**src/rtl/fft_agu_pkg.sv**
```systemverilog
// Shared types and address helpers for the radix-2 DIT FFT address generator.
package fft_agu_pkg;

  // Default transform size: 2**5 = 32 points.
  localparam int N_2_DEF = 5;

  typedef enum logic [1:0] {
    IDLE   = 2'd0,
    LOAD   = 2'd1,
    CALC   = 2'd2,
    UNLOAD = 2'd3
  } state_t;

  // Number of butterflies per stage (also the number of load/unload pairs).
  function automatic int half_points(input int n2);
    return 1 << (n2 - 1);
  endfunction

  // Reverse the low w bits of v; bits at and above w come back as zero.
  function automatic logic [15:0] bitrev(input logic [15:0] v, input int w);
    logic [15:0] r;
    r = '0;
    for (int k = 0; k < 16; k++) begin
      if (k < w) r[w-1-k] = v[k];
    end
    return r;
  endfunction

  // Rotate the low w bits of v left by sh (0 <= sh < w).
  function automatic logic [15:0] rotl(input logic [15:0] v, input int sh, input int w);
    logic [15:0] mask;
    mask = (16'd1 << w) - 16'd1;
    return ((v << sh) | ((v & mask) >> (w - sh))) & mask;
  endfunction

endpackage

```
**src/rtl/fft_agu.sv**
```systemverilog
// Address generator and phase sequencer for an in-place radix-2 DIT FFT.
// Outputs are decoded combinationally from state and counters, so they follow
// an asynchronous reset immediately and line up with asynchronous RAM reads.
//
//  state  | meaning
//  IDLE   | waiting for start, all outputs low
//  LOAD   | accepting input pairs, written at bit-reversed addresses
//  CALC   | one butterfly per cycle, N_2 stages of N/2 butterflies
//  UNLOAD | presenting result pairs in natural order
module fft_agu
  import fft_agu_pkg::*;
#(
  parameter int N_2 = N_2_DEF
) (
  input  logic           clk,
  input  logic           reset_n,
  input  logic           start,
  input  logic           load_valid,
  output logic           load_ready,
  output logic           out_valid,
  input  logic           out_ready,
  output logic [N_2-1:0] adra,
  output logic [N_2-1:0] adrb,
  output logic           we,
  output logic           wd_sel,
  output logic [N_2-2:0] twiddle_adr,
  output logic           busy,
  output logic           done
);

  localparam int JW = N_2 - 1;
  localparam int IW = (N_2 > 2) ? $clog2(N_2) : 1;
  localparam int HALF = half_points(N_2);

  state_t        state;
  logic [JW-1:0] j;
  logic [IW-1:0] i;

  logic          last_j;
  logic          last_i;
  logic [15:0]   pair_a;
  logic [15:0]   pair_b;
  logic [15:0]   low_mask;

  assign last_j = (j == JW'(HALF - 1));
  assign last_i = (i == IW'(N_2 - 1));
  assign pair_a = 16'({j, 1'b0});
  assign pair_b = 16'({j, 1'b1});

  // Phase sequencing and pair/butterfly/stage counters.
  always_ff @(posedge clk or negedge reset_n) begin
    if (!reset_n) begin
      state <= IDLE;
      j     <= '0;
      i     <= '0;
    end else begin
      case (state)
        IDLE: begin
          if (start) begin
            state <= LOAD;
            j     <= '0;
            i     <= '0;
          end
        end
        LOAD: begin
          if (load_valid) begin
            if (last_j) begin
              state <= CALC;
              j     <= '0;
              i     <= '0;
            end else begin
              j <= j + 1'b1;
            end
          end
        end
        CALC: begin
          j <= j + 1'b1;
          if (last_j) begin
            if (last_i) begin
              state <= UNLOAD;
              i     <= '0;
            end else begin
              i <= i + 1'b1;
            end
          end
        end
        UNLOAD: begin
          if (out_ready) begin
            j <= j + 1'b1;
            if (last_j) state <= IDLE;
          end
        end
        default: begin
          state <= IDLE;
          j     <= '0;
          i     <= '0;
        end
      endcase
    end
  end

  // Address, write-enable and handshake decode for the current phase.
  always_comb begin
    load_ready  = 1'b0;
    out_valid   = 1'b0;
    adra        = '0;
    adrb        = '0;
    we          = 1'b0;
    wd_sel      = 1'b0;
    twiddle_adr = '0;
    busy        = 1'b0;
    done        = 1'b0;
    // Clears the low (N_2-1-i) bits of j; stage 0 masks everything, last stage nothing.
    low_mask    = (16'd1 << (JW - int'(i))) - 16'd1;
    case (state)
      LOAD: begin
        busy       = 1'b1;
        load_ready = 1'b1;
        we         = load_valid;
        adra       = N_2'(bitrev(pair_a, N_2));
        adrb       = N_2'(bitrev(pair_b, N_2));
      end
      CALC: begin
        busy        = 1'b1;
        we          = 1'b1;
        wd_sel      = 1'b1;
        adra        = N_2'(rotl(pair_a, int'(i), N_2));
        adrb        = N_2'(rotl(pair_b, int'(i), N_2));
        twiddle_adr = j & ~low_mask[JW-1:0];
      end
      UNLOAD: begin
        busy      = 1'b1;
        out_valid = 1'b1;
        adra      = N_2'(pair_a);
        adrb      = N_2'(pair_b);
        done      = out_ready & last_j;
      end
      default: begin
      end
    endcase
  end

endmodule
```
**config.mk**
```make
export PLATFORM = ihp-sg13g2
export DESIGN_NAME = fft_agu
export DESIGN_NICKNAME = d
export VERILOG_FILES = /design/src/rtl/fft_agu_pkg.sv /design/src/rtl/fft_agu.sv
export SDC_FILE = /design/constraint.sdc
export NUM_CORES = 1
export LEC_CHECK = 0
export BUFFER_PORTS_ARGS = -buffer_cell sg13g2_buf_2
export CAP_MARGIN = 20
export CORE_MARGIN = 25
export CORE_UTILIZATION = 38
export CTS_BUF_LIST = sg13g2_buf_16
export CTS_CLUSTER_SIZE = 8
export DETAILED_ROUTE_END_ITERATION = 10
export PLACE_DENSITY = 0.59
export SYNTH_ARGS = -nofsm -noshare
export SYNTH_HDL_FRONTEND = slang
export SYNTH_SLANG_ARGS = --single-unit
```
**constraint.sdc**
```tcl
create_clock -name clk -period 1.1 [get_ports clk]
set_clock_uncertainty 0.1 [all_clocks]
set_input_delay 0.22 -clock clk [delete_from_list [all_inputs] [get_ports clk]]
set_output_delay 0.22 -clock clk [all_outputs]
set_load 0.02 [all_outputs]
```
==> results.cfg, run 1 <==
[status]
status = complete, but fails checks
violations = negative setup slack

[setup_path]
crit_start = i[0]
critPathLaunchType = flip-flop
critPathArrivalTime_ps = 1000
r2r_setup_slack_ps = -120
r2r_start = state[0]
cp-end-kind = primary output
critPathRequiredTime_ps = 780
critical_path.max_fanout = 5
path_class = flip-flop to primary output

[clock_tree]
clk_latency_ps = 120
htree_levels = 1
clockBufferDepth = 2
hold_buffers = 0
numCtsBuffers = 3
cts_sinks = 9
path_clk_slew_ps = 20
cts_root_buf = buf_16
tritoncts = done

[timing]
drv_slew = 0
setup_slack_ps = -216
finalCritPeriodShare_pct = 120
drv_fanout = 0
fmax_mhz = 760
grt_setup_unrepaired = yes
fin_crit_ps = 1320
worst_slew_pin_slew_ps = 205
setup-violations-final = 26
hold_viol_final = 0
max_slew_margin_pct = 91.8

[finish]
num_antenna_cells = 0
drive_above_1_share_pct = 37.1
final_core_util_pct = 68.4
layout.nets = 230
final_common_cell = buf_1
final_cell_mix = buf_1 (48), buf_2 (33), o21ai_1 (17), buf_8 (14), mux2_1 (11)
area_growth_pct = 72.1

[floorplanning]
dieArea_sq_um = 13600
rows = 17
io_pins = 25
start_util_pct = 39.8
die_x_microns = 116
tap_cells = 0
coreArea_sq_um = 4230
die_h_microns = 116

[logic_synthesis]
yosysTopAreaCellShare_pct = 26.2
synth_fp_nets = 138
synth_compound_area_share_pct = 25.7
syn_area_per_cell_sq_um = 12.6
synth_top_area_cell = dfrbpq_1
synth.top_cells.by_area = dfrbpq_1 (26%), mux2_1 (12%), o21ai_1 (9.2%)
syn-instance-count = 133
synth_comb_area_leader = simple AND/OR/NAND/NOR gates
syn_area_sq_um = 1680
ys_ff_latch = 9
synth_mux_area_share_pct = 11.9
synth_seq_area_share_pct = 26.2
ys_warn_count = 1
synth_simple_gate_area_share_pct = 26.2
synth_xor_area_share_pct = 2.59
synth.distinct_cells = 26

[routing]
ant_nets = 0
dr.pass1.iters = 4
drc = 0
wire_per_inst_microns = 23.6
totalWireLength_mm = 5.29
vias_per_cell = 5.88
num_vias = 1318
drt_iter0_markers = 117

[grt]
grt_pass1_wl_mm = 7.78
antenna_found_initial = 0
grt_max_degree = 9
first_global_vias = 1269
overflow = 0
grt_usage_pct = 4.93

[placement]
portBuffers = 24
dp_hpwl_mm = 3.80
place.gp.congestion = 0.495

[power_and_ir_drop]
cellPowerDensity_nw_per_um2 = 944
p_leak_nw = 111
total_power_w = 0.00273
ir_drop_uv = 21400

[hold_path]
hp-class = primary input to async pin

[job]
maxCapViolCount = 0
==> cell usage after synthesis, drive strengths merged <==
cell,n
o21ai,17
a21oi,13
buf,11
mux2,11
nand2,10
dfrbpq,9
inv,7
nor2,7
a21o,6
nand2b,6
nand3,6
a22oi,5
and2,5
nor3,4
xor2,3
a221oi,2
and3,2
nor2b,2
or2,2
and4,1
nand3b,1
nand4,1
nor4,1
or3,1
==> per-stage QoR <==
step / area [sq um] / instances / hold slack (ps) / setup WS, ps / TNS [ps]
2_1_floorplan: 1760 / 133 / 217 / -83.3 / -202
3_3_place_gp: 2330 / 205 / 285 / -101 / -1050
3_5_place_dp: 2330 / 205 / 285 / -133 / -1590
4_1_cts: 2780 / 221 / 159 / -209 / -2770
5_1_grt: 2890 / 224 / 164 / -315 / -5080
6_report: 2890 / 224 / 166 / -216 / -3390
==> power breakdown <==
part / total (W) / internal, W / switching, W
registers: 0.000666 / 0.000588 / 0.0000788
logic: 0.00156 / 0.000798 / 0.000759
clock network: 0.000507 / 0.000399 / 0.000108
==> kinds of logic (layout without fill, tap and decap cells) <==
kind of cell	after synthesis	in the layout
AOI/OAI and AO/OA	43	43
muxes	11	11
and+or+nand+nor	49	49
DFF	9	9
xor gates and xnor gates	3	3
buffers and inverters	18	109
==> timing repair <==
item,4_1_cts,5_1_grt
pin swaps,16,1
gates cloned,0,0
setup buffers,12,6
gates resized for setup,39,12
endpoints found under the setup margin,24,29
==> sequential cells by signal, summed over array words and instances (netlist names) <==
signal  count
i           3
j           4
state       2
==> final timing paths <==
kind	endpoint	cells past startpoint
worst min-delay path	j[3]	1
worst max-delay path	adrb[3]	5
min in group clk	j[2]	3
worst max register to register	i[1]	8
worst min register to register	j[2]	3
max in group asynchronous	i[2]	2
==> metal layers <==
layer	wire [microns]	GRT usage (%)
Metal2	2860	12.7
Metal3	2210	7.33
Metal4	221	0.338
Metal5	0	0
==> layout make-up <==
| class | count | area (sq um) |
|---|---|---|
| clock inverter | 1 | 5.44 |
| sequential | 9 | 455 |
| timing repair buffer | 98 | 1050 |
| multi-input combinational | 106 | 1200 |
| clock buffer | 3 | 136 |
| inverter | 7 | 47.2 |
| fill | 215 | 1330 |
==> critical path: stages (launching register included) <==
cell and delay (ps):
dfrbpq_2 200, mux2_1 190, mux2_1 130, a221oi_1 160, o21ai_1 80, buf_2 110
Note: power is estimated with default switching activity, not from simulation.
==> inputs of run 2 (changes only) <==
CTS_CLUSTER_SIZE = 7   (was 8)
SETUP_SLACK_MARGIN = 0.2   (was unset)
==> run 2 against run 1 <==
Effect of this change:
- the run still ends with negative setup slack unresolved
- sequential power grew 0.8%
- flip-flop and latch count is the same
- fmax shrank 1.4%
- combinational power grew 12%
==> results.cfg, run 2 (synthesis results as in run 1) <==
[finish]
ff_latch_area_sq_um = 452
layout.nets = 231
num_antenna_cells = 0
largest-register = j
fillerInstances = 200
final_cell_mix = buf_1 (44), buf_2 (33), o21ai_1 (17), buf_8 (16), mux2_1 (11)
top_regs = j (4), i (3), state (2)
final_common_cell = buf_1
final_cells = 225
area_growth_pct = 83.2
drive_above_1_share_pct = 39.6
multiInputGateArea_sq_um = 1220
largest_register_ffs = 4

[floorplanning]
start_util_pct = 39.8
die_h_microns = 116
die_x_microns = 116
rows = 17
dieArea_sq_um = 13600
tap_cells = 0
coreArea_sq_um = 4230
io_pins = 25

[setup_path]
critPathLaunchType = flip-flop
path_class = flip-flop to primary output
r2r.worst_path.cells = 8
reg2reg_to = i[1]
critical_path.max_fanout = 5
r2r_start = state[0]
critPathArrivalTime_ps = 1010
critPathRequiredTime_ps = 780
r2r_setup_slack_ps = -90
cp-end-kind = primary output

[job]
maxCapViolCount = 0

[clock_tree]
clockBufferDepth = 2
tritoncts = done
hold_buffers = 0
cts_sinks = 9
path_clk_slew_ps = 20
numCtsBuffers = 3
cts_root_buf = buf_16
clk_latency_ps = 120
htree_levels = 1

[routing]
totalWireLength_mm = 5.52
drc = 0
wire_per_inst_microns = 24.5
ant_nets = 0
num_vias = 1307
dr.pass1.iters = 4
drt_iter0_markers = 108
vias_per_cell = 5.81

[placement]
dpl.cell_count = 206
dp_hpwl_mm = 3.93
pre_cts_slack_ps = -128
place.gp.congestion = 0.469
portBuffers = 24

[timing]
drv_fanout = 0
setup_slack_ps = -235
drv_slew = 0
hold_viol_final = 0
grt_setup_unrepaired = yes
timing.hold.ws_ps = 165
finalCritPeriodShare_pct = 121
max_slew_margin_pct = 92.9
setup-violations-final = 26
tns_ps = -3310
fmax_mhz = 749
worst_slew_pin_slew_ps = 179
fin_crit_ps = 1330

[grt]
overflow = 0
grt_max_degree = 9
first_global_vias = 1252
grt_pass1_wl_mm = 8.19
antenna_found_initial = 0
grt_usage_pct = 5.33

[power_and_ir_drop]
p_leak_nw = 105
cellPowerDensity_nw_per_um2 = 952
ir_drop_uv = 6740
total_power_w = 0.00293

[hold_path]
hp-class = primary input to async pin

[status]
status = complete, but fails checks
violations = negative setup slack
-- run 2: cell type report --
type                            instances  share of cell area (%)
Timing Repair Buffer                   99                    39.2
Clock buffer                            3                    4.42
Sequential cell                         9                    14.7
Clock inverter                          1                   0.177
Inverter                                7                    2.00
Multi-Input combinational cell        106                    39.5
-- run 2: worst max-delay path by stage --
stage,startpoint,end,cells after the start
after floorplan,i[0],adrb[3],5
after global placement,i[0],adrb[3],5
after detailed placement,i[0],adrb[3],5
after CTS,i[0],adrb[3],5
after global routing,i[0],adrb[3],5
final,i[0],adrb[3],5
-- run 2: worst max-delay path: stages (launching register included) --
cell      delay, ps
dfrbpq_2        210
mux2_1          180
mux2_1          120
a221oi_1        190
o21ai_1          80
buf_2           110
-- run 2: per-layer routing --
layer   wire length [microns]  vias up  track usage (%)  share of wire (%)
Metal3                   2020       48             7.10                 37
Metal5                      0        -                0                  0
Metal2                   3230      597             15.0                 58
Metal1                      -      662                -                  -
Metal4                    273        0            0.203                4.9
-- run 2: repair_timing --
action                     4_1_cts  5_1_grt
pin swaps                       17       10
setup endpoints to repair       29       29
setup buffers                    8        7
resized for setup               39       13
-- run 2: where the power goes --
group / switching [W] / total, W / internal [W]
clock network: 0.000120 / 0.000519 / 0.000399
logic: 0.000813 / 0.00174 / 0.000927
registers: 0.0000850 / 0.000671 / 0.000586
-- run 2: stage by stage --
stage | cell area (sq um) | util, %
6_report | 3080 | 72.8
5_1_grt | 3080 | 72.8
4_1_cts | 2930 | 69.4
3_5_place_dp | 2380 | 56.2
3_3_place_gp | 2380 | 56.2
2_1_floorplan | 1860 | -
==> inputs of run 3 (changes only) <==
--- a/config.mk
+++ b/config.mk
@@ -7,5 +7,4 @@
 export LEC_CHECK = 0
-export BUFFER_PORTS_ARGS = -buffer_cell sg13g2_buf_2
 export CAP_MARGIN = 20
-export CORE_MARGIN = 25
+export CORE_MARGIN = 20
 export CORE_UTILIZATION = 38
@@ -14,3 +13,4 @@
 export DETAILED_ROUTE_END_ITERATION = 10
-export PLACE_DENSITY = 0.59
+export DONT_BUFFER_PORTS = 1
+export PLACE_DENSITY = 0.52
 export SETUP_SLACK_MARGIN = 0.2
==> constraint.sdc (replaced) <==
create_clock -name clk -period 1.1 [get_ports clk]
set_clock_uncertainty 0.1 [all_clocks]
set_input_delay 0.11 -clock clk [delete_from_list [all_inputs] [get_ports clk]]
set_output_delay 0.11 -clock clk [all_outputs]
set_load 0.02 [all_outputs]
==> run 3 against run 2 <==
Effect of this change:
- the flow still finishes with violations (negative setup slack)
- design area fell by 4.3%
- die area down 16%
- non-clock buffer count is 14 lower
- sequential share of layout area rose by 0.78 points
- critical path depth up 2
- setup slack improved by 120 ps
- routed wire length is 9.4% lower
- clock power is 2% lower
- combinational power shrank 3%
- largest cell class unchanged
==> results.cfg, run 3 (synthesis results as in run 1) <==
[timing]
drv_slew = 0
hold_viol_final = 0
fmax_mhz = 826
timing.hold.ws_ps = 226
fin_crit_ps = 1210
tns_ps = -1050
finalCritPeriodShare_pct = 110
worst_slew_pin_slew_ps = 156
max_slew_margin_pct = 93.8
drv_fanout = 0
grt_setup_unrepaired = yes
setup_slack_ps = -111
setup-violations-final = 18

[routing]
metal4_length_microns = 146
wire_per_inst_microns = 23.7
ant_nets = 0
drt-metal2-wl_mm = 2.70
wl_metal3_mm = 2.15
totalWireLength_mm = 5.00
vias_per_cell = 5.98
num_vias = 1261
drt_iter0_markers = 51
drc = 0
dr.pass1.iters = 4

[grt]
grt_pass1_wl_mm = 7.41
first_global_vias = 1209
grt_usage_pct = 5.84
overflow = 0
antenna_found_initial = 0
grt_max_degree = 10

[floorplanning]
dieArea_sq_um = 11300
coreArea_sq_um = 4010
rows = 16
die_h_microns = 106
io_pins = 25
start_util_pct = 41.9
die_x_microns = 106
tap_cells = 0

[setup_path]
critPathArrivalTime_ps = 1000
critical_path.max_stage_delay_ps = 200
path_class = flip-flop to primary output
critical_path.max_fanout = 5
cp_slowest_cell = dfrbpq_2
crit_chain = buf_8, buf_1, nand2b_1, mux2_1, a22oi_1, o21ai_1, buf_2
cp-end-kind = primary output
critPathRequiredTime_ps = 890
critPathLaunchType = flip-flop

[job]
maxCapViolCount = 0

[power_and_ir_drop]
p_switching_w = 0.000980
pwr-share-comb_pct = 59.4
power.share.switching_pct = 34.4
p_leak_nw = 98.3
cellPowerDensity_nw_per_um2 = 967
clockPowerShare_pct = 17.9
intPower_w = 0.00187
pwr-share-seq_pct = 22.7
ir_drop_uv = 5510

[finish]
top_regs = j (4), i (3), state (2)
final_cell_mix = buf_1 (39), buf_2 (24), o21ai_1 (17), buf_8 (14), mux2_1 (11)
largest-register = j
area_growth_pct = 75.3
fillerInstances = 190
drive_above_1_share_pct = 41.2
largest_register_ffs = 4
final_common_cell = buf_1
multiInputGateArea_sq_um = 1240
layout.nets = 217
num_antenna_cells = 0
final_cells = 211
ff_latch_area_sq_um = 455

[placement]
place.gp.congestion = 0.502
dpl.cell_count = 176
portBuffers = 0
dp_hpwl_mm = 3.46

[status]
status = complete, but fails checks
violations = negative setup slack

[clock_tree]
cts_root_buf = buf_16
path_clk_slew_ps = 20
cts_sinks = 9
numCtsBuffers = 3
clockBufferDepth = 2
tritoncts = done
clk_latency_ps = 120
htree_levels = 1

[hold_path]
hp-class = primary input to primary output
==> run 3: changes by cell type in the layout (fill, tap and decap cells not counted), sizes merged <==
cell | before | now
buf | 102 | 87
dlygate4sd3 | 0 | 1
==> run 3: cell type report <==
class	count	area share (%)
clock buffer	3	4.62
clock inverter	1	0.185
inverter	7	2.34
multi-input combinational	106	42.0
sequential	9	15.5
timing repair buffer	85	35.4
==> run 3: worst paths after layout <==
check / startpoint / endpoint / slack (ps) / depth (start not counted)
max: i[0] / adrb[4] / -110 / 7
min: out_ready / done / 230 / 2
max reg2reg: j[3] / i[1] / -60 / 6
min reg2reg: state[1] / state[1] / 270 / 2
max in group asynchronous: reset_n / j[1] / 310 / 2
min in group asynchronous: reset_n / j[0] / 380 / 1
==> run 3: through the flow <==
stage	util (%)	cell area, sq um	total power [W]	setup WS (ps)
finish	73.5	2940	0.00285	-111
detailed placement	53.3	2130	0.00182	-7.43
global route	73.5	2940	0.00299	-181
global placement	53.3	2130	0.00180	-33.5
CTS	67.3	2690	0.00265	-114
floorplan	-	1810	0.00146	26.7
==> run 3: power groups by stage <==
stage          Combinational, W  Clock [W]  Sequential [W]
3_3_place_gp            0.00116          0        0.000642
2_1_floorplan          0.000842          0        0.000621
4_1_cts                 0.00149   0.000518        0.000641
6_report                0.00169   0.000510        0.000646
5_1_grt                 0.00180   0.000532        0.000655
3_5_place_dp            0.00118          0        0.000643
==> run 3: what timing repair did <==
item | CTS | global route
hold buffers | 1 | 0
pin swaps | 14 | 12
endpoints found under the hold margin | 9 | 0
setup buffers | 16 | 13
setup endpoints to repair | 27 | 37
resized for setup | 47 | 25
==> run 3: per-layer routing <==
| metal | vias up | track usage, % | part of all wire (%) |
|---|---|---|---|
| Metal1 | 639 | - | - |
| Metal3 | 39 | 9.24 | 43 |
| Metal5 | - | 0 | 0 |
| Metal4 | 0 | 0.0876 | 2.9 |
| Metal2 | 583 | 14.7 | 54 |
==> run 3: critical path: cells and delay by family (launching register included) <==
kind	cells	cell delay [ps]
simple gates	1	60
mux	1	120
flops	1	200
buf+inv	3	290
compound gates	2	210
